Note: the PDK is modified. The flow below ran on IHP SG13G2 with a modified .lib file, in which the cells' delays, pin capacitances and power were randomly rescaled. The results are therefore not those of the original IHP SG13G2. The other PDK files (.lef, .gds, wire RC) are unchanged.

==> config.mk <==
export PLATFORM = ihp-sg13g2
export DESIGN_NAME = aos_sr_app_gate_ctrl
export DESIGN_NICKNAME = d
export VERILOG_FILES = /design/src/rtl/aos_sr_app_gate_ctrl.sv
export SDC_FILE = /design/constraint.sdc
export NUM_CORES = 1
export LEC_CHECK = 0
export ABC_AREA = 1
export BUFFER_PORTS_ARGS = -buffer_cell sg13g2_buf_2
export CORE_MARGIN = 24
export CORE_UTILIZATION = 57
export CTS_CLUSTER_SIZE = 5
export DETAILED_ROUTE_END_ITERATION = 10
export LIB_FILES = /design/modified/sg13g2_stdcell_typ_1p20V_25C.lib
export PLACE_DENSITY = 0.82
export SETUP_SLACK_MARGIN = 0.5
export SYNTH_ARGS = -nofsm -noshare
export SYNTH_HDL_FRONTEND = slang
export SYNTH_SLANG_ARGS = --single-unit
==> constraint.sdc <==
create_clock -name clk -period 2.1 [get_ports clk]
set_clock_uncertainty 0.2 [all_clocks]
set_input_delay 0.42 -clock clk [delete_from_list [all_inputs] [get_ports clk]]
set_output_delay 0.42 -clock clk [all_outputs]
set_load 0.03 [all_outputs]
==> src/rtl/aos_sr_app_gate_ctrl.sv <==
// SoftReg app gate: decodes the target app, gates disabled apps, serialises
// host reads with a timeout and keeps drop/timeout statistics.

package aos_sr_pkg;
  localparam int unsigned SR_ADDR_W = 32;
  localparam int unsigned SR_DATA_W = 64;

  typedef struct packed {
    logic                 valid;
    logic                 is_write;
    logic [SR_ADDR_W-1:0] addr;
    logic [SR_DATA_W-1:0] data;
  } soft_reg_req_t;

  typedef struct packed {
    logic                 valid;
    logic [SR_DATA_W-1:0] data;
  } soft_reg_resp_t;
endpackage

module aos_sr_app_gate_ctrl
  import aos_sr_pkg::*;
#(
  parameter int unsigned          SR_NUM_APPS    = 2,
  parameter int unsigned          FIFO_LOG_DEPTH = 2,
  parameter int unsigned          TIMEOUT_CYCLES = 1024,
  parameter logic [SR_DATA_W-1:0] ERR_DATA       = 64'hDEAD_BEEF_DEAD_BEEF
) (
  input  logic           clk,
  input  logic           rst,
  input  logic           app_enable [SR_NUM_APPS],
  input  soft_reg_req_t  host_sr_req,
  output soft_reg_resp_t host_sr_resp,
  output soft_reg_req_t  tree_sr_req,
  input  soft_reg_resp_t tree_sr_resp,
  output logic           busy,
  output logic [15:0]    timeout_count,
  output logic [15:0]    drop_count
);

  localparam int unsigned ID_BITS = $clog2(SR_NUM_APPS);
  localparam int unsigned ID_W    = (ID_BITS == 0) ? 1 : ID_BITS;
  localparam int unsigned DEPTH   = 1 << FIFO_LOG_DEPTH;
  localparam int unsigned PTR_W   = FIFO_LOG_DEPTH;
  localparam int unsigned CNT_W   = FIFO_LOG_DEPTH + 1;
  localparam int unsigned TMR_W   = $clog2(TIMEOUT_CYCLES + 1);
  localparam int unsigned SUM_W   = 18;

  typedef enum logic {
    ST_IDLE = 1'b0,
    ST_WAIT = 1'b1
  } state_t;

  state_t         state_q, state_d;
  logic [TMR_W-1:0] timer_q, timer_d;

  soft_reg_req_t  mem [DEPTH];
  logic [PTR_W-1:0] wr_ptr_q, rd_ptr_q;
  logic [CNT_W-1:0] count_q, count_d;
  logic           fifo_empty, fifo_full;
  logic           push, pop;
  soft_reg_req_t  head;
  logic [ID_W-1:0] head_id;
  logic           head_en;

  soft_reg_req_t  tree_req_d;
  soft_reg_resp_t host_resp_d;
  logic           drop_fifo, drop_head, drop_resp, to_inc;
  logic [SUM_W-1:0] drop_sum;

  // Input queue status; overflow discards the incoming request
  assign fifo_empty = (count_q == '0);
  assign fifo_full  = (count_q == CNT_W'(DEPTH));
  assign push       = host_sr_req.valid && !fifo_full;
  assign drop_fifo  = host_sr_req.valid && fifo_full;
  assign head       = mem[rd_ptr_q];
  assign count_d    = count_q + CNT_W'(push) - CNT_W'(pop);

  // App id decode from the low address bits of the queue head
  generate
    if (ID_BITS == 0) begin : g_single_app
      assign head_id = '0;
    end else begin : g_multi_app
      assign head_id = head.addr[ID_BITS-1:0];
    end
  endgenerate

  // Ids beyond the app count never match and read as disabled
  always_comb begin
    head_en = 1'b0;
    for (int unsigned i = 0; i < SR_NUM_APPS; i++) begin
      if (head_id == ID_W'(i)) head_en = app_enable[i];
    end
  end

  // Queue storage, written only on accepted pushes
  always_ff @(posedge clk) begin
    if (push) mem[wr_ptr_q] <= host_sr_req;
  end

  // Queue pointers and occupancy
  always_ff @(posedge clk) begin
    if (rst) begin
      wr_ptr_q <= '0;
      rd_ptr_q <= '0;
      count_q  <= '0;
    end else begin
      if (push) wr_ptr_q <= wr_ptr_q + PTR_W'(1);
      if (pop)  rd_ptr_q <= rd_ptr_q + PTR_W'(1);
      count_q <= count_d;
    end
  end

  // FSM state register
  always_ff @(posedge clk) begin
    if (rst) begin
      state_q <= ST_IDLE;
      timer_q <= '0;
    end else begin
      state_q <= state_d;
      timer_q <= timer_d;
    end
  end

  // Next state, head dispatch and response selection
  always_comb begin
    state_d     = state_q;
    timer_d     = timer_q;
    pop         = 1'b0;
    tree_req_d  = '0;
    host_resp_d = '0;
    drop_head   = 1'b0;
    drop_resp   = 1'b0;
    to_inc      = 1'b0;
    unique case (state_q)
      ST_IDLE: begin
        if (tree_sr_resp.valid) drop_resp = 1'b1;
        if (!fifo_empty) begin
          pop = 1'b1;
          if (head.is_write) begin
            if (head_en) tree_req_d = head;
            else         drop_head  = 1'b1;
          end else if (head_en) begin
            tree_req_d = head;
            timer_d    = TMR_W'(TIMEOUT_CYCLES);
            state_d    = ST_WAIT;
          end else begin
            host_resp_d.valid = 1'b1;
            host_resp_d.data  = ERR_DATA;
          end
        end
      end
      ST_WAIT: begin
        if (tree_sr_resp.valid) begin
          host_resp_d = tree_sr_resp;
          state_d     = ST_IDLE;
        end else if (timer_q == TMR_W'(1)) begin
          host_resp_d.valid = 1'b1;
          host_resp_d.data  = ERR_DATA;
          to_inc            = 1'b1;
          state_d           = ST_IDLE;
        end else begin
          timer_d = timer_q - TMR_W'(1);
        end
        // Writes keep flowing while a read is outstanding; reads stall the queue
        if (!fifo_empty && head.is_write) begin
          pop = 1'b1;
          if (head_en) tree_req_d = head;
          else         drop_head  = 1'b1;
        end
      end
      default: state_d = ST_IDLE;
    endcase
  end

  // Up to three drop sources can fire in one cycle
  assign drop_sum = SUM_W'(drop_count) + SUM_W'(drop_fifo) + SUM_W'(drop_head)
                  + SUM_W'(drop_resp);

  // Registered outputs and saturating counters
  always_ff @(posedge clk) begin
    if (rst) begin
      host_sr_resp  <= '0;
      tree_sr_req   <= '0;
      timeout_count <= '0;
      drop_count    <= '0;
    end else begin
      host_sr_resp <= host_resp_d;
      tree_sr_req  <= tree_req_d;
      if (to_inc && (timeout_count != 16'hFFFF)) timeout_count <= timeout_count + 16'd1;
      drop_count <= (drop_sum > SUM_W'(16'hFFFF)) ? 16'hFFFF : drop_sum[15:0];
    end
  end

  assign busy = (state_q == ST_WAIT);

endmodule

==> ihp-sg13g2_excerpts/config.mk <==
# Some lines of ihp-sg13g2/config.mk
# A value set with ?= is a default, which the design's own settings replace.
export DONT_USE_CELLS += \
sg13g2_lgcp_1 \
sg13g2_sighold \
sg13g2_slgcp_1 \
sg13g2_dfrbp_2
export MIN_ROUTING_LAYER    ?= Metal2
export MAX_ROUTING_LAYER    ?= Metal5
==> ihp-sg13g2_excerpts/tech.lef <==
# Some lines of ihp-sg13g2/lef/sg13g2_tech.lef
LAYER Metal2
  TYPE ROUTING ;
  DIRECTION VERTICAL ;
  PITCH 0.48 ;
  WIDTH 0.20 ;
END Metal2
LAYER Metal3
  TYPE ROUTING ;
  DIRECTION HORIZONTAL ;
  PITCH 0.42 ;
  WIDTH 0.20 ;
END Metal3
LAYER Metal4
  TYPE ROUTING ;
  DIRECTION VERTICAL ;
  PITCH 0.48 ;
  WIDTH 0.20 ;
END Metal4
LAYER Metal5
  TYPE ROUTING ;
  DIRECTION HORIZONTAL ;
  PITCH 0.42 ;
  WIDTH 0.20 ;
END Metal5
# Some lines of ihp-sg13g2/lef/sg13g2_stdcell.lef
SITE CoreSite
  CLASS CORE ;
  SIZE 0.48 BY 3.78 ;
END CoreSite
==> ihp-sg13g2_excerpts/setRC.tcl <==
# Some lines of ihp-sg13g2/setRC.tcl
# kohm/um and pF/um, for estimates until the routed wires are extracted.
set_layer_rc -layer Metal2 -resistance 2.53519E-03 -capacitance 1.69121E-04
set_layer_rc -layer Metal3 -resistance 1.54329E-03 -capacitance 1.82832E-04
set_layer_rc -layer Metal4 -resistance 6.31424E-04 -capacitance 1.66454E-04
set_layer_rc -layer Metal5 -resistance 6.84051E-04 -capacitance 8.57431E-05
set_wire_rc -signal -resistance 2.07259E-03 -capacitance 1.73072E-04
set_wire_rc -clock -resistance 2.48603E-03 -capacitance 1.44812E-04
==> ihp-sg13g2_excerpts/modified/cells.lib <==
/* modified .lib (not the original values) */
/* An excerpt, not the whole library; the values are the modified ones that the flow read. It holds,
   for a selection of cell families, the type with the most instances after synthesis of run 1. Some
   cells of the worst setup path after synthesis of run 1 are included. Some of that path's arcs
   have their delay table, with only the index points near the path's slews and loads. Further
   tables are examples, with their first few index points only. Everything else is left out. */
/* /design/modified/sg13g2_stdcell_typ_1p20V_25C.lib (modified) */
library (sg13g2_stdcell_typ_1p20V_25C) {
  delay_model : table_lookup;
  capacitive_load_unit (1,pf);
  leakage_power_unit : "1pW";
  time_unit : "1ns";
  voltage_unit : "1V";
  input_threshold_pct_fall : 50;
  input_threshold_pct_rise : 50;
  nom_voltage : 1.2;
  output_threshold_pct_fall : 50;
  output_threshold_pct_rise : 50;
  slew_lower_threshold_pct_fall : 20;
  slew_lower_threshold_pct_rise : 20;
  slew_upper_threshold_pct_fall : 80;
  slew_upper_threshold_pct_rise : 80;
  power_lut_template (POWER_7x7ds1) {
    variable_1 : input_transition_time;
    variable_2 : total_output_net_capacitance;
  }
  lu_table_template (TIMING_DELAY_7x7ds1) {
    variable_1 : input_net_transition;
    variable_2 : total_output_net_capacitance;
  }
  power_lut_template (passive_POWER_7x1ds1) {
    variable_1 : input_transition_time;
  }
  cell (sg13g2_a21oi_1) {
    area : 9.072;
    cell_leakage_power : 139.662;
    pin (Y) {
      direction : "output";
      function : "!((A1*A2)+B1)";
      max_capacitance : 0.3;
      internal_power () {
        related_pin : "B1";
        rise_power (POWER_7x7ds1) {
          index_1 ("0.0186, 0.0966");
          index_2 ("0.001, 0.0234");
          values ( \
            "0.00180792, 0.00216864", \
            "0.00176, 0.00196801" \
          );
        }
      }
    }
    pin (A1) {
      direction : "input";
      capacitance : 0.00343587;
      rise_capacitance : 0.00340395;
      fall_capacitance : 0.00346779;
    }
    pin (A2) {
      direction : "input";
      capacitance : 0.00347642;
      rise_capacitance : 0.00352923;
      fall_capacitance : 0.0034236;
    }
    pin (B1) {
      direction : "input";
      capacitance : 0.00328125;
      rise_capacitance : 0.00336163;
      fall_capacitance : 0.00320088;
    }
  }
  cell (sg13g2_a21oi_2) {
    area : 14.5152;
    pin (Y) {
      direction : "output";
      function : "!((A1*A2)+B1)";
      max_capacitance : 0.6;
      timing () {
        related_pin : "A1";
        timing_sense : negative_unate;
        timing_type : combinational;
        cell_fall (TIMING_DELAY_7x7ds1) {
          index_1 ("0.0186, 0.0966");
          index_2 ("0.001, 0.0468");
          values ( \
            "0.0245443, 0.0908677", \
            "0.0433323, 0.119449" \
          );
        }
      }
    }
    pin (A1) {
      direction : "input";
      capacitance : 0.00662687;
      rise_capacitance : 0.00656425;
      fall_capacitance : 0.00668947;
    }
    pin (A2) {
      direction : "input";
      capacitance : 0.00693152;
      rise_capacitance : 0.00703535;
      fall_capacitance : 0.00682769;
    }
    pin (B1) {
      direction : "input";
      capacitance : 0.00642973;
      rise_capacitance : 0.00659108;
      fall_capacitance : 0.00626836;
    }
  }
  cell (sg13g2_and3_1) {
    area : 12.7008;
    cell_leakage_power : 212.66;
    pin (X) {
      direction : "output";
      function : "(A*B*C)";
      max_capacitance : 0.3;
      timing () {
        related_pin : "A";
        timing_sense : positive_unate;
        timing_type : combinational;
        cell_rise (TIMING_DELAY_7x7ds1) {
          index_1 ("0.0186, 0.0966");
          index_2 ("0.001, 0.0234, 0.039");
          values ( \
            "0.0611323, 0.112545, 0.14244", \
            "0.082756, 0.134516, 0.164607" \
          );
        }
      }
    }
    pin (A) {
      direction : "input";
      capacitance : 0.00240893;
      rise_capacitance : 0.00240217;
      fall_capacitance : 0.00241569;
    }
    pin (B) {
      direction : "input";
      capacitance : 0.00238869;
      rise_capacitance : 0.0024287;
      fall_capacitance : 0.00234868;
    }
    pin (C) {
      direction : "input";
      capacitance : 0.00239636;
      rise_capacitance : 0.00244778;
      fall_capacitance : 0.00234493;
    }
  }
  cell (sg13g2_buf_1) {
    area : 7.2576;
    cell_leakage_power : 123.555;
    pin (X) {
      direction : "output";
      function : "A";
      max_capacitance : 0.3;
    }
    pin (A) {
      direction : "input";
      capacitance : 0.00321401;
      rise_capacitance : 0.00325568;
      fall_capacitance : 0.00317235;
    }
  }
  cell (sg13g2_buf_2) {
    area : 9.072;
    pin (X) {
      direction : "output";
      function : "A";
      max_capacitance : 0.6;
      timing () {
        related_pin : "A";
        timing_sense : positive_unate;
        timing_type : combinational;
        cell_fall (TIMING_DELAY_7x7ds1) {
          index_1 ("0.0186, 0.0966");
          index_2 ("0.001, 0.0468");
          values ( \
            "0.039681, 0.0796692", \
            "0.0632637, 0.104097" \
          );
        }
      }
    }
    pin (A) {
      direction : "input";
      capacitance : 0.00371935;
      rise_capacitance : 0.00378146;
      fall_capacitance : 0.00365724;
    }
  }
  cell (sg13g2_dfrbpq_1) {
    area : 48.9888;
    cell_leakage_power : 597.304;
    pin (Q) {
      direction : "output";
      function : "IQ";
      max_capacitance : 0.3;
      timing () {
        related_pin : "CLK";
        timing_sense : non_unate;
        timing_type : rising_edge;
        cell_rise (TIMING_DELAY_7x7ds1) {
          index_1 ("0.0186, 0.0966");
          index_2 ("0.001, 0.0234, 0.039");
          values ( \
            "0.148496, 0.210478, 0.251628", \
            "0.184189, 0.246717, 0.287977" \
          );
        }
      }
    }
    pin (CLK) {
      direction : "input";
      capacitance : 0.00268659;
      rise_capacitance : 0.00288027;
      fall_capacitance : 0.00246063;
      internal_power () {
        rise_power (passive_POWER_7x1ds1) {
          index_1 ("0.0186, 0.0966, 0.174");
          values ( \
            "0.00695948, 0.00671611, 0.00673275" \
          );
        }
      }
    }
    pin (D) {
      direction : "input";
      capacitance : 0.00137703;
      rise_capacitance : 0.00136724;
      fall_capacitance : 0.00138683;
    }
    pin (RESET_B) {
      direction : "input";
      capacitance : 0.00493406;
      rise_capacitance : 0.00494369;
      fall_capacitance : 0.00492603;
    }
    ff (IQ,IQN) {
      clear : "RESET_B'";
      clocked_on : "CLK";
      next_state : "D";
    }
  }
  cell (sg13g2_inv_1) {
    area : 5.4432;
    cell_leakage_power : 47.2524;
    pin (Y) {
      direction : "output";
      function : "!(A)";
      max_capacitance : 0.3;
      timing () {
        related_pin : "A";
        timing_sense : negative_unate;
        timing_type : combinational;
        cell_fall (TIMING_DELAY_7x7ds1) {
          index_1 ("0.0186, 0.0966");
          index_2 ("0.001, 0.0234");
          values ( \
            "0.0141175, 0.0512252", \
            "0.0281758, 0.0836735" \
          );
        }
      }
    }
    pin (A) {
      direction : "input";
      capacitance : 0.0029248;
      rise_capacitance : 0.00297758;
      fall_capacitance : 0.00287202;
    }
  }
  cell (sg13g2_nand2_1) {
    area : 7.2576;
    cell_leakage_power : 86.1203;
    pin (Y) {
      direction : "output";
      function : "!(A*B)";
      max_capacitance : 0.3;
    }
    pin (A) {
      direction : "input";
      capacitance : 0.00271277;
      rise_capacitance : 0.00275198;
      fall_capacitance : 0.00267357;
    }
    pin (B) {
      direction : "input";
      capacitance : 0.00279943;
      rise_capacitance : 0.00291027;
      fall_capacitance : 0.00268859;
    }
  }
  cell (sg13g2_nand3_1) {
    area : 9.072;
    pin (Y) {
      direction : "output";
      function : "!(A*B*C)";
      max_capacitance : 0.3;
      timing () {
        related_pin : "A";
        timing_sense : negative_unate;
        timing_type : combinational;
        cell_fall (TIMING_DELAY_7x7ds1) {
          index_1 ("0.0186, 0.0966");
          index_2 ("0.001, 0.0234");
          values ( \
            "0.0338258, 0.138787", \
            "0.0534539, 0.167152" \
          );
        }
      }
    }
    pin (A) {
      direction : "input";
      capacitance : 0.00270698;
      rise_capacitance : 0.0027408;
      fall_capacitance : 0.00267317;
    }
    pin (B) {
      direction : "input";
      capacitance : 0.00282892;
      rise_capacitance : 0.00292802;
      fall_capacitance : 0.00272983;
    }
    pin (C) {
      direction : "input";
      capacitance : 0.00280042;
      rise_capacitance : 0.00291423;
      fall_capacitance : 0.0026866;
    }
  }
  cell (sg13g2_nor2_1) {
    area : 7.2576;
    cell_leakage_power : 97.0205;
    pin (Y) {
      direction : "output";
      function : "!(A+B)";
      max_capacitance : 0.3;
      internal_power () {
        related_pin : "B";
        rise_power (POWER_7x7ds1) {
          index_1 ("0.0186, 0.0966");
          index_2 ("0.001, 0.0234");
          values ( \
            "0.00182498, 0.00216632", \
            "0.00175682, 0.00195938" \
          );
        }
      }
    }
    pin (A) {
      direction : "input";
      capacitance : 0.0035576;
      rise_capacitance : 0.00352425;
      fall_capacitance : 0.00359094;
    }
    pin (B) {
      direction : "input";
      capacitance : 0.0034153;
      rise_capacitance : 0.00350154;
      fall_capacitance : 0.00332905;
    }
  }
  cell (sg13g2_nor3_2) {
    area : 16.3296;
    pin (Y) {
      direction : "output";
      function : "!(A+B+C)";
      max_capacitance : 0.6;
      timing () {
        related_pin : "C";
        timing_sense : negative_unate;
        timing_type : combinational;
        cell_rise (TIMING_DELAY_7x7ds1) {
          index_1 ("0.0186, 0.0966, 0.174");
          index_2 ("0.001, 0.0468");
          values ( \
            "0.0277787, 0.152116", \
            "0.0417164, 0.169703", \
            "0.0502747, 0.188069" \
          );
        }
      }
    }
    pin (A) {
      direction : "input";
      capacitance : 0.00673884;
      rise_capacitance : 0.00666187;
      fall_capacitance : 0.0068158;
    }
    pin (B) {
      direction : "input";
      capacitance : 0.00672961;
      rise_capacitance : 0.00672768;
      fall_capacitance : 0.00673152;
    }
    pin (C) {
      direction : "input";
      capacitance : 0.00651906;
      rise_capacitance : 0.00671949;
      fall_capacitance : 0.00631863;
    }
  }
  cell (sg13g2_o21ai_1) {
    area : 9.072;
    cell_leakage_power : 94.98;
    pin (Y) {
      direction : "output";
      function : "!((A1+A2)*B1)";
      max_capacitance : 0.3;
      timing () {
        related_pin : "A1";
        timing_sense : negative_unate;
        timing_type : combinational;
        cell_rise (TIMING_DELAY_7x7ds1) {
          index_1 ("0.0186, 0.0966");
          index_2 ("0.001, 0.0234");
          values ( \
            "0.0715204, 0.239281", \
            "0.102023, 0.273954" \
          );
        }
      }
    }
    pin (A1) {
      direction : "input";
      capacitance : 0.00397843;
      rise_capacitance : 0.00408773;
      fall_capacitance : 0.00386913;
    }
    pin (A2) {
      direction : "input";
      capacitance : 0.00394191;
      rise_capacitance : 0.0041625;
      fall_capacitance : 0.00372132;
    }
    pin (B1) {
      direction : "input";
      capacitance : 0.00378736;
      rise_capacitance : 0.00389355;
      fall_capacitance : 0.00368118;
    }
  }
  cell (sg13g2_or2_1) {
    area : 9.072;
    cell_leakage_power : 114.895;
    pin (X) {
      direction : "output";
      function : "(A+B)";
      max_capacitance : 0.3;
      timing () {
        related_pin : "A";
        timing_sense : positive_unate;
        timing_type : combinational;
        cell_rise (TIMING_DELAY_7x7ds1) {
          index_1 ("0.0186, 0.0966");
          index_2 ("0.001, 0.0234, 0.039");
          values ( \
            "0.05073, 0.110107, 0.149197", \
            "0.0841774, 0.144025, 0.183163" \
          );
        }
      }
    }
    pin (A) {
      direction : "input";
      capacitance : 0.00306125;
      rise_capacitance : 0.00304953;
      fall_capacitance : 0.00307296;
    }
    pin (B) {
      direction : "input";
      capacitance : 0.00284843;
      rise_capacitance : 0.00291271;
      fall_capacitance : 0.00278413;
    }
  }
  cell (sg13g2_tiehi) {
    area : 7.2576;
    cell_leakage_power : 73.1633;
    pin (L_HI) {
      direction : "output";
      function : "1";
    }
  }
  cell (sg13g2_xnor2_1) {
    area : 14.5152;
    cell_leakage_power : 171.395;
    pin (Y) {
      direction : "output";
      function : "!(A^B)";
      max_capacitance : 0.3;
      timing () {
        related_pin : "A";
        timing_sense : non_unate;
        timing_type : combinational;
        cell_rise (TIMING_DELAY_7x7ds1) {
          index_1 ("0.0186, 0.0966, 0.174");
          index_2 ("0.001, 0.0234");
          values ( \
            "0.0467806, 0.160317", \
            "0.0704665, 0.187981", \
            "0.0851806, 0.211876" \
          );
        }
      }
    }
    pin (A) {
      direction : "input";
      capacitance : 0.00685858;
      rise_capacitance : 0.00689908;
      fall_capacitance : 0.00681809;
    }
    pin (B) {
      direction : "input";
      capacitance : 0.00620774;
      rise_capacitance : 0.00623372;
      fall_capacitance : 0.00618175;
    }
  }
}
The following results are with the modified .lib, not the original.
# [Use of the excerpt's cells after synthesis of run 1]
[synth_cell_usage] cell="dfrbpq_1" count=608 area_um2=29785.2
[synth_cell_usage] cell="a21oi_1" count=598 area_um2=5425.1
[synth_cell_usage] cell="nor2_1" count=461 area_um2=3345.8
[synth_cell_usage] cell="nand2_1" count=222 area_um2=1611.2
[synth_cell_usage] cell="inv_1" count=199 area_um2=1083.2
[synth_cell_usage] cell="buf_1" count=180 area_um2=1306.4
[synth_cell_usage] cell="o21ai_1" count=54 area_um2=489.9
[synth_cell_usage] cell="xnor2_1" count=12 area_um2=174.2
[synth_cell_usage] cell="nor3_2" count=8 area_um2=130.6
[synth_cell_usage] cell="nand3_1" count=8 area_um2=72.6
[synth_cell_usage] cell="buf_2" count=3 area_um2=27.2
[synth_cell_usage] cell="and3_1" count=2 area_um2=25.4
[synth_cell_usage] cell="or2_1" count=2 area_um2=18.1
[synth_cell_usage] cell="a21oi_2" count=1 area_um2=14.5
[synth_cell_usage] cell="tiehi" count=1 area_um2=7.3
[synth_cell_usage] cell="types not in the excerpt (18)" count=225 area_um2=2797.7
[synth_cell_usage] cell="total" count=2584 area_um2=46314.2

# [Worst setup path after synthesis of run 1, arc by arc]
# OpenSTA, ideal clock, no wires.
[synth_launch] path_type="in2reg" input_arrival_ns=0.4200
[synth_arcs] cell="inv_1" pins="A -> Y" edges="rise -> fall" input_slew_ns=0.0000 output_load_pF=0.0104 arc_delay_ns=0.0245 t_out_ns=0.4445
[synth_arcs] cell="nor3_2" pins="A -> Y" edges="fall -> rise" input_slew_ns=0.0242 output_load_pF=0.0140 arc_delay_ns=0.0779 t_out_ns=0.5224
[synth_arcs] cell="nor2_1" pins="A -> Y" edges="rise -> fall" input_slew_ns=0.0742 output_load_pF=0.0033 arc_delay_ns=0.0304 t_out_ns=0.5528
[synth_arcs] cell="nor2_1" pins="B -> Y" edges="fall -> rise" input_slew_ns=0.0193 output_load_pF=0.0035 arc_delay_ns=0.0303 t_out_ns=0.5831
[synth_arcs] cell="nor2_1" pins="B -> Y" edges="rise -> fall" input_slew_ns=0.0287 output_load_pF=0.0137 arc_delay_ns=0.0335 t_out_ns=0.6166
[synth_arcs] cell="nor2_2" pins="A -> Y" edges="fall -> rise" input_slew_ns=0.0348 output_load_pF=0.0137 arc_delay_ns=0.0497 t_out_ns=0.6663
[synth_arcs] cell="a21oi_2" pins="A1 -> Y" edges="rise -> fall" input_slew_ns=0.0460 output_load_pF=0.0154 arc_delay_ns=0.0530 t_out_ns=0.7193
[synth_arcs] cell="nor3_2" pins="C -> Y" edges="fall -> rise" input_slew_ns=0.0457 output_load_pF=0.0149 arc_delay_ns=0.0708 t_out_ns=0.7901
[synth_arcs] cell="nand3_1" pins="A -> Y" edges="rise -> fall" input_slew_ns=0.0786 output_load_pF=0.0037 arc_delay_ns=0.0622 t_out_ns=0.8522
[synth_arcs] cell="buf_2" pins="A -> X" edges="fall -> fall" input_slew_ns=0.0564 output_load_pF=0.0158 arc_delay_ns=0.0642 t_out_ns=0.9164
[synth_arcs] cell="nor3_2" pins="C -> Y" edges="fall -> rise" input_slew_ns=0.0248 output_load_pF=0.0124 arc_delay_ns=0.0599 t_out_ns=0.9763
[synth_arcs] cell="nand3_1" pins="A -> Y" edges="rise -> fall" input_slew_ns=0.0685 output_load_pF=0.0050 arc_delay_ns=0.0663 t_out_ns=1.0426
[synth_arcs] cell="buf_4" pins="A -> X" edges="fall -> fall" input_slew_ns=0.0647 output_load_pF=0.0186 arc_delay_ns=0.0630 t_out_ns=1.1056
[synth_arcs] cell="nor3_2" pins="C -> Y" edges="fall -> rise" input_slew_ns=0.0199 output_load_pF=0.0124 arc_delay_ns=0.0589 t_out_ns=1.1645
[synth_arcs] cell="nand3_1" pins="A -> Y" edges="rise -> fall" input_slew_ns=0.0685 output_load_pF=0.0037 arc_delay_ns=0.0595 t_out_ns=1.2240
[synth_arcs] cell="buf_2" pins="A -> X" edges="fall -> fall" input_slew_ns=0.0569 output_load_pF=0.0125 arc_delay_ns=0.0614 t_out_ns=1.2854
[synth_arcs] cell="nor3_2" pins="C -> Y" edges="fall -> rise" input_slew_ns=0.0218 output_load_pF=0.0264 arc_delay_ns=0.0973 t_out_ns=1.3827
[synth_arcs] cell="buf_8" pins="A -> X" edges="rise -> rise" input_slew_ns=0.1191 output_load_pF=0.0682 arc_delay_ns=0.0830 t_out_ns=1.4657
[synth_arcs] cell="nor2b_2" pins="A -> Y" edges="rise -> fall" input_slew_ns=0.0328 output_load_pF=0.0064 arc_delay_ns=0.0184 t_out_ns=1.4842
[synth_arcs] cell="nor2_2" pins="B -> Y" edges="fall -> rise" input_slew_ns=0.0171 output_load_pF=0.0014 arc_delay_ns=0.0191 t_out_ns=1.5032
[synth_path_end] t_arrival_ns=1.5032 required_ns=1.7901 setup_slack_ns=0.2868

The following results are with the modified .lib, not the original.
==> results.toml, run 1 <==
[power]
p_int_w = 0.0239
combPwrFrac_pct = 22.4
p_per_area_nw_per_um2 = 586
ir_drop_uv = 17100
switchingPower_w = 0.0132
clock_power_share_pct = 35.3
p_leak_nw = 1920
swShare_pct = 35.6
seq_power_share_pct = 42.4

[setup_path]
cp-end-kind = "register"
path_common_cell = "nor3_2"
worstSetupStartpointType = "register"
worst_path_largest_cell_delay_ns = 0.22
crit_type = "reg -> reg"
cp_max_fo = 7
worstSetupPathDepth = 18
path_cells = "buf_2, nor2_2, nor3_2, nor3_2, nor2_2, nand2_2, nor2_2, a21oi_2, nor3_2, nand3_1, nor3_2, nand3_1, nor3_2, nand3_1, nor3_2, buf_8, nor2_1, nor2b_1"
reg2reg_depth = 18
rrSetupSlack_ns = 0.43
worstPathRequired_ns = 2.05
r2r-end = "drop_count[13]"
cp_data_arrival_time_ns = 1.62
critPathBufInv = 2
crit_family = "simple AND/OR/NAND/NOR gates"
crit_slowest_cell = "dfrbpq_2"

[min_path]
hold_path_startpoint = "mem[0][76]"
min_path_cells = 2
min_to = "mem[0][76]"
hp-class = "reg -> reg"

[synthesis]
seq_area_frac_synth_pct = 64.3
synthCells = 2584
yosys_most_used_dff = "dfrbpq_1"
yosysMostFrequentCell = "dfrbpq_1"
yosysUniqueCellTypes = 33
synthTopCellsByCount = "dfrbpq_1 (608), a21oi_1 (598), nor2_1 (461)"
synth_top_area_cell = "dfrbpq_1"
synthTopCellsByArea = "dfrbpq_1 (64%), a21oi_1 (12%), nor2_1 (7.2%), nand2_1 (3.5%), a221oi_1 (3.0%)"
avgSynthCellArea_sq_um = 17.9
syn_area_sq_um = 46300
ys_ff_latch = 608
yosysTopAreaCellShare_pct = 64.3
yosys_warnings = 1

[global_route]
grt-ovfl-total = 0
grt_first_pass_wirelength_microns = 164000
grt_start_max_net_pins = 17
grt_usage_pct = 12.4
antenna_found_initial = 0
grt_pass1_vias = 22200

[die]
die_h_microns = 333
start_util_pct = 58.2
core_area_sq_um = 79600
die-area_sq_um = 111000
top_level_ports = 363
die_w_microns = 333
taps = 0
rows = 74

[layout]
fin_cells = 3862
utilization_pct = 79.6
diodes = 0
nFillCells = 2785
area_delta_synth_final_pct = 36.9
regArea_sq_um = 29800
drive_gt1_share_pct = 17.2
multi_input_area_sq_um = 14000
fin_nets = 4024

[clocking]
cts_buffer_depth = 4
clockRootBuffer = "buf_16"
htreeDepth = 5
clk_latency_ns = 0.26
cts_made_buffers = 171
clk_pin_slew_ns = 0.01
cts.sinks = 608
cts_tree = "built"

[routing]
wl_microns = 107000
drc = 0
routed_via_density = 5.79
wl_per_cell_microns = 27.8
drt_pass1_iterations = 5
ant_nets = 0
drt_iter0_markers = 1493
dr_total_vias = 22400

[timing]
tns_ns = 0
slew_viol_final = 0
tightest_slew_ns = 0.311
rsz0062_at_grt = "true"
finalCriticalPeriod_ns = 1.67
setup_violations = 0
final-hold-violation-count = 0
max_slew_margin_pct = 87.6
fmax_ghz = 0.597
min_period_over_period_pct = 79.7
fanout_violations = 1

[place]
port_buffers = 362
dp_cells = 3653
hpwl_microns = 74200
gp_congestion = 0.560

[status]
status = "complete, but fails checks"
violations = "max-fanout violations"

[job]
maxCapViolCount = 0
worst register-to-register path: stages, from the launching register on:
cell	delay [ns]
dfrbpq_2	0.22
buf_2	0.07
nor2_2	0.02
nor3_2	0.08
nor3_2	0.04
nor2_2	0.04
nand2_2	0.05
nor2_2	0.05
a21oi_2	0.05
nor3_2	0.06
nand3_1	0.10
nor3_2	0.07
nand3_1	0.10
nor3_2	0.07
nand3_1	0.10
nor3_2	0.12
buf_8	0.08
nor2_1	0.02
nor2b_1	0.03
cells by family after synthesis:
family	count (synthesis)	share of synthesized area (%)
buffers and inverters	391	5.67
AO/OA/AOI/OAI	754	15.9
AND/OR/NAND/NOR	817	13.7
flip-flops	608	64.3
XOR/XNOR	13	0.407
other	1	0.0157
cells in the final DEF (no fill, tap or decap), drive strengths merged:
cell,instances
inv,203
buf,852
nand4,8
nor3,42
nor4,4
nand2b,7
tiehi,608
a21oi,599
dlygate4sd3,7
and2,2
a22oi,4
a221oi,96
nand2,224
xor2,1
nand3,8
nor2b,41
dfrbpq,608
or2,2
xnor2,12
o21ai,54
and3,2
nor2,477
a21o,1
sequential cells by signal (all words and copies together) (netlist names), named ones only:
signal / flops
busy: 1
count_q: 3
drop_count: 16
host_sr_resp: 65
mem: 392
rd_ptr_q: 2
timeout_count: 16
timer_q: 11
tree_sr_req: 98
wr_ptr_q: 2
worst max-delay path by stage:
stage	start	to	slack [ns]
after floorplan	host_sr_req[97]	drop_count[12]	0.30
after global placement	host_sr_req[97]	drop_count[13]	0.07
after detailed placement	host_sr_req[97]	drop_count[3]	0.006
after CTS	register	drop_count[2]	0.45
after global routing	register	drop_count[3]	0.30
final	register	drop_count[13]	0.43
per-stage QoR:
| step | total power, W | hold WS, ns | worst slack [ns] | cell area (sq um) |
|---|---|---|---|---|
| 2_1_floorplan | 0.0204 | 0.0344 | 0.301 | 50700 |
| 3_3_place_gp | 0.0228 | 0.0434 | 0.0704 | 54800 |
| 3_5_place_dp | 0.0234 | 0.0449 | 0.00566 | 54800 |
| 4_1_cts | 0.0370 | 0.000706 | 0.450 | 63200 |
| 5_1_grt | 0.0390 | 0.00264 | 0.303 | 63400 |
| 6_report | 0.0372 | 0.0484 | 0.426 | 63400 |
area by class of cell:
class                   count  area share, %
clock inverters             1         0.0115
flip-flops and latches    608           47.0
repair buffers            682           9.48
tie cells                 608           6.96
clock buffers             177           12.7
multi-input cells        1584           22.1
inverters                 202           1.79
timing repair:
action / 4_1_cts / 5_1_grt
setup buffers: 18 / 6
gates resized for setup: 32 / 31
pin swaps: 15 / 11
endpoints found under the hold margin: 6 / 1
setup endpoints to repair: 101 / 62
hold buffers: 6 / 1
metal layers:
metal / wire length (microns) / part of all wire (%) / GRT usage, %
Metal4: 5720 / 5.3 / 0.560
Metal5: 5 / 0.0047 / 0
Metal2: 60500 / 56 / 33.7
Metal3: 41100 / 38 / 17.0
power groups by stage:
stage               clock network (W)  logic (W)  registers (W)
floorplan                           0    0.00443         0.0160
detailed placement                  0    0.00775         0.0156
finish                         0.0131    0.00831         0.0157
global placement                    0    0.00734         0.0155
CTS                            0.0131    0.00816         0.0157
global route                   0.0136    0.00926         0.0161
(Power assumes the default switching activity.)
==> inputs of run 2 (changes only) <==
ABC_AREA = 0   (was 1)
CORE_UTILIZATION = 51   (was 57)
PLACE_DENSITY = 0.78   (was 0.82)
clock period = 1.4 ns   (was 2.1 ns; I/O delays follow)
The following results are with the modified .lib, not the original.
==> results.toml, run 2 <==
[status]
status = "complete, but fails checks"
violations = "max-fanout violations, negative setup slack"

[job]
maxCapViolCount = 0

[routing]
routed_via_density = 5.57
metal2_length_microns = 58100
drt_pass1_iterations = 5
ant_nets = 0
top_layer_used = "Metal4"
wl_metal4_microns = 2350
drt_iter0_markers = 826
wl_per_cell_microns = 33.1
drc = 0
routed-wl-metal3_microns = 41800
dr_total_vias = 17200
wl_microns = 102000

[timing]
max_slew_margin_pct = 85.0
fanout_violations = 1
timing.hold.ws_ns = 0.0420
setup_violations = 141
fin_ws_ns = -0.274
slew_viol_final = 0
final-hold-violation-count = 0
min_period_over_period_pct = 120
rsz0062_at_grt = "true"
finalCriticalPeriod_ns = 1.67
tightest_slew_ns = 0.376
fmax_ghz = 0.597

[layout]
largest_reg_flops = 392
mostFrequentLayoutCell = "tiehi"
area_delta_synth_final_pct = 45.8
largestRegisters = "mem (392), tree_sr_req (98), host_sr_resp (65)"
drive_gt1_share_pct = 23.5
mostFrequentLayoutCells = "tiehi (608), dfrbpq_1 (592), buf_2 (415)"
nFillCells = 3010
regMostFlops = "mem"
multi_input_area_sq_um = 15000
fin_cells = 3087
fin_nets = 3233
finalInstanceArea_sq_um = 66600
regArea_sq_um = 29800

[setup_path]
worstPathRequired_ns = 1.36
cp-end-kind = "register"
cp_data_arrival_time_ns = 1.63
worst_path_largest_cell_delay_ns = 0.26
path_cells = "mux4_1, mux2_2, buf_1, buf_8, a21oi_1, o21ai_1, buf_2, a21oi_2, buf_2, buf_1, buf_2, and4_1, nor3_2"
worstSetupStartpointType = "register"
cp_max_fo = 4
crit_slowest_cell = "mux4_1"
crit_type = "reg -> reg"
path_common_cell = "buf_2"

[synthesis]
synthTopCellsByArea = "dfrbpq_1 (65%), mux2_1 (15%), mux4_1 (8.2%), and2_1 (2.4%), buf_1 (1.8%)"
yosys_warnings = 1
yosys_most_used_dff = "dfrbpq_1"
yosysUniqueCellTypes = 33
yosysTopAreaCellShare_pct = 65.2
synthCells = 1636
avgSynthCellArea_sq_um = 27.9
syn_area_sq_um = 45700
seq_area_frac_synth_pct = 65.2
yosysMostFrequentCell = "dfrbpq_1"
synth_top_area_cell = "dfrbpq_1"
ys_ff_latch = 608
synthTopCellsByCount = "dfrbpq_1 (608), mux2_1 (390), and2_1 (121)"

[power]
p_leak_nw = 2480
combPwrFrac_pct = 22.2
seq_power_share_pct = 42.3
p_per_area_nw_per_um2 = 837
clock_power_share_pct = 35.5
swShare_pct = 31.7
switchingPower_w = 0.0176
ir_drop_uv = 23000
p_int_w = 0.0381

[clocking]
cts_buffer_depth = 4
cts.sinks = 608
cts_hold_buf = 163
htreeDepth = 5
cts_made_buffers = 171
clk_latency_ns = 0.27
cts_tree = "built"
clk_pin_slew_ns = 0.01
clockRootBuffer = "buf_16"

[place]
dp_cells = 2690
placed_area_sq_um = 54700
hpwl_microns = 66100
gp_congestion = 0.627
place_ws_ns = -0.273
port_buffers = 362

[global_route]
grt_pass1_vias = 18500
grt_usage_pct = 10.8
antenna_found_initial = 1
grt_start_max_net_pins = 17
grt-ovfl-total = 0
grt_first_pass_wirelength_microns = 150000

[die]
taps = 0
top_level_ports = 363
die-area_sq_um = 121000
rows = 78
die_w_microns = 347
die_h_microns = 347
start_util_pct = 51.8
core_area_sq_um = 88200

[min_path]
hp-class = "in -> reg"
[run 2: repair_timing]
action | CTS | global route
hold endpoints to repair | 454 | 1
setup buffers | 14 | 26
pin swaps | 16 | 22
resized for setup | 46 | 65
setup endpoints to repair | 801 | 803
[run 2: worst max-delay path: cells and delay by family (launching register included)]
kind	cells	cell delay [ns]
AO/OA/AOI/OAI	3	0.24
flip-flops	1	0.20
AND/OR/NAND/NOR	2	0.13
multiplexers	2	0.44
buffers and inverters	6	0.35
[run 2: final timing paths]
check,start,slack (ns),cells after the start,to
worst max register to register,register,-0.27,13,drop_count[14]
worst min-delay path,rst,0.04,4,tree_sr_req[57]
worst min register to register,mem[1][97],0.05,1,mem[1][97]
worst max-delay path,register,-0.27,13,drop_count[14]
[run 2: stage by stage]
stage / power, W / util, % / setup TNS [ns]
floorplan: 0.0313 / - / -2.31
global placement: 0.0342 / 62.1 / -17.17
detailed placement: 0.0347 / 62.1 / -23.92
CTS: 0.0552 / 74.8 / -7.40
global route: 0.0580 / 75.6 / -21.71
finish: 0.0558 / 75.6 / -12.12
[run 2: power groups by stage]
stage | clock, W | sequential (W) | combinational [W]
after global routing | 0.0206 | 0.0240 | 0.0133
after detailed placement | 0 | 0.0234 | 0.0112
after global placement | 0 | 0.0232 | 0.0110
after CTS | 0.0198 | 0.0235 | 0.0119
final | 0.0198 | 0.0236 | 0.0124
after floorplan | 0 | 0.0235 | 0.00774
[run 2: kinds of logic after synthesis]
family | after synthesis | share of synthesized area, %
buffers and inverters | 138 | 2.39
AND/OR/NAND/NOR | 271 | 5.36
AO/OA/AOI/OAI | 99 | 2.43
other | 1 | 0.0159
flip-flops | 608 | 65.2
XOR/XNOR | 31 | 0.985
multiplexers | 488 | 23.7
[run 2: layout make-up]
class	instances	area share (%)
antenna	1	0.00817
clock buffer	177	12.0
clock inverter	16	0.133
inverter	15	0.150
multi-input combinational	889	22.5
sequential	608	44.7
tie	608	6.62
timing repair buffer	773	13.8
[run 2: routing by layer]
layer	global-route usage [%]	vias to the layer above
Metal1	-	8747
Metal2	28.4	8079
Metal3	16.0	355
Metal4	0.188	0
Metal5	0	-
==> inputs of run 3 (changes only) <==
PLACE_DENSITY = 0.87   (was 0.78)
The following results are with the modified .lib, not the original.
==> results.toml, run 3 (synthesis gave the netlist of run 2 again) <==
[power]
ir_drop_uv = 22700
p_per_area_nw_per_um2 = 842
swShare_pct = 33.1
combPwrFrac_pct = 24.3
p_leak_nw = 2420
clock_power_share_pct = 34.7
p_int_w = 0.0389
seq_power_share_pct = 41.0
switchingPower_w = 0.0193

[setup_path]
worstSetupStartpointType = "register"
reg2reg_depth = 11
cp_max_fo = 5
crit_family = "simple AND/OR/NAND/NOR gates"
worstPathRequired_ns = 1.35
critPathBufInv = 4
rrSetupSlack_ns = -0.28
crit_type = "reg -> reg"
crit_slowest_cell = "mux4_1"
cp_data_arrival_time_ns = 1.63
r2r-end = "drop_count[15]"
worst_path_largest_cell_delay_ns = 0.22
cp-end-kind = "register"
path_cells = "buf_2, mux4_1, nand4_1, o21ai_1, buf_1, nand4_1, a21oi_2, buf_8, buf_8, nand3_1, a21oi_2"

[die]
die_w_microns = 347
die_h_microns = 347
rows = 78
start_util_pct = 51.8
core_area_sq_um = 88200
die-area_sq_um = 121000
taps = 0
top_level_ports = 363

[routing]
routed_via_density = 6.04
drt_pass1_iterations = 4
wl_per_cell_microns = 38.5
ant_nets = 0
metal2_length_microns = 68200
dr_total_vias = 18900
drc = 0
wl_microns = 120000
wl_metal4_microns = 7330
routed-wl-metal3_microns = 44900
drt_iter0_markers = 1329

[clocking]
clockRootBuffer = "buf_16"
cts_hold_buf = 163
cts_made_buffers = 171
cts_buffer_depth = 4
clk_pin_slew_ns = 0.01
cts_tree = "built"
clk_latency_ns = 0.27
htreeDepth = 5
cts.sinks = 608

[layout]
diodes = 0
largestRegisters = "mem (392), tree_sr_req (98), host_sr_resp (65)"
nFillCells = 2666
drive_gt1_share_pct = 25.6
largest_reg_flops = 392
utilization_pct = 78.3
mostFrequentLayoutCell = "tiehi"
area_delta_synth_final_pct = 51.1
mostFrequentLayoutCells = "tiehi (608), dfrbpq_1 (587), buf_2 (416)"
fin_nets = 3280
regMostFlops = "mem"

[status]
violations = "max-fanout violations, negative setup slack"
status = "complete, but fails checks"

[global_route]
grt_usage_pct = 12.1
antenna_found_initial = 0
grt-ovfl-total = 0
grt_start_max_net_pins = 17
grt_pass1_vias = 19000
grt_first_pass_wirelength_microns = 165000

[timing]
slew_viol_final = 0
setup_violations = 165
min_period_over_period_pct = 120
finalCriticalPeriod_ns = 1.68
fanout_violations = 1
fmax_ghz = 0.594
max_slew_margin_pct = 89.5
final-hold-violation-count = 0
rsz0062_at_grt = "true"
tightest_slew_ns = 0.262
tns_ns = -13.22
fin_ws_ns = -0.284

[place]
gp_congestion = 0.620
hpwl_microns = 68300
port_buffers = 362

[min_path]
min_path_cells = 4
hold_path_startpoint = "rst"
min_to = "tree_sr_req[53]"
hp-class = "in -> reg"

[job]
maxCapViolCount = 0
-- run 3: cell count changes in the layout (fill, tap and decap cells not counted), moves of 4 or more --
cell / change
nor3_2: -4
buf_8: +32
and2_2: +5
buf_16: +43
buf_1: -14
buf_4: -15
nor3_1: +4
dfrbpq_2: +5
and2_1: -5
dfrbpq_1: -5
-- run 3: worst max path at each step --
| stage | startpoint | end | cells after the start |
|---|---|---|---|
| floorplan | register | drop_count[10] | 10 |
| global placement | register | drop_count[9] | 9 |
| detailed placement | register | drop_count[15] | 10 |
| CTS | register | drop_count[15] | 9 |
| global route | register | drop_count[15] | 11 |
| finish | register | drop_count[15] | 11 |
-- run 3: metrics by stage --
step	hold slack (ns)	worst slack (ns)	cell area, sq um	cells	total power, W
3_5_place_dp	0.0536	-0.180	54600	2680	0.0348
3_3_place_gp	0.0472	-0.134	54600	2680	0.0341
5_1_grt	-0.00841	-0.295	69100	3132	0.0603
6_report	0.0566	-0.284	69100	3132	0.0582
4_1_cts	-0.0171	-0.163	66700	3075	0.0559
2_1_floorplan	0.0379	-0.170	51800	2243	0.0313
-- run 3: per-layer routing --
| layer | global-route usage (%) | up-vias | share of wire [%] |
|---|---|---|---|
| Metal1 | - | 8834 | - |
| Metal2 | 32.8 | 9272 | 57 |
| Metal4 | 0.780 | 8 | 6.1 |
| Metal5 | 0 | - | 0.023 |
| Metal3 | 16.6 | 807 | 37 |
-- run 3: final cells by class --
class                      count  area (sq um)  area share [%]
clock buffer                 177          8030            11.6
inverter                      15           105           0.152
tie                          608          4410            6.39
timing repair buffer         820         11600            16.8
clock inverter                15          83.5           0.121
sequential                   608         29800            43.2
multi-input combinational    889         15000            21.7
-- run 3: repair_timing --
item	4_1_cts	5_1_grt
endpoints found under the hold margin	452	1
resized for setup	128	179
setup buffers	40	57
setup endpoints to repair	804	804
pin swaps	26	24
-- run 3: worst reg2reg max path, stage delays in order, from the launching register on --
cell and delay [ns]:
dfrbpq_2 0.18, buf_2 0.06, mux4_1 0.22, nand4_1 0.16
o21ai_1 0.14, buf_1 0.07, nand4_1 0.13, a21oi_2 0.09
buf_8 0.06, buf_8 0.04, nand3_1 0.13, a21oi_2 0.09
-- run 3: power by group through the flow --
stage,logic [W],registers [W],clock network [W]
floorplan,0.00774,0.0235,0
global placement,0.0109,0.0231,0
global route,0.0150,0.0243,0.0210
finish,0.0141,0.0239,0.0202
CTS,0.0125,0.0235,0.0199
detailed placement,0.0113,0.0235,0
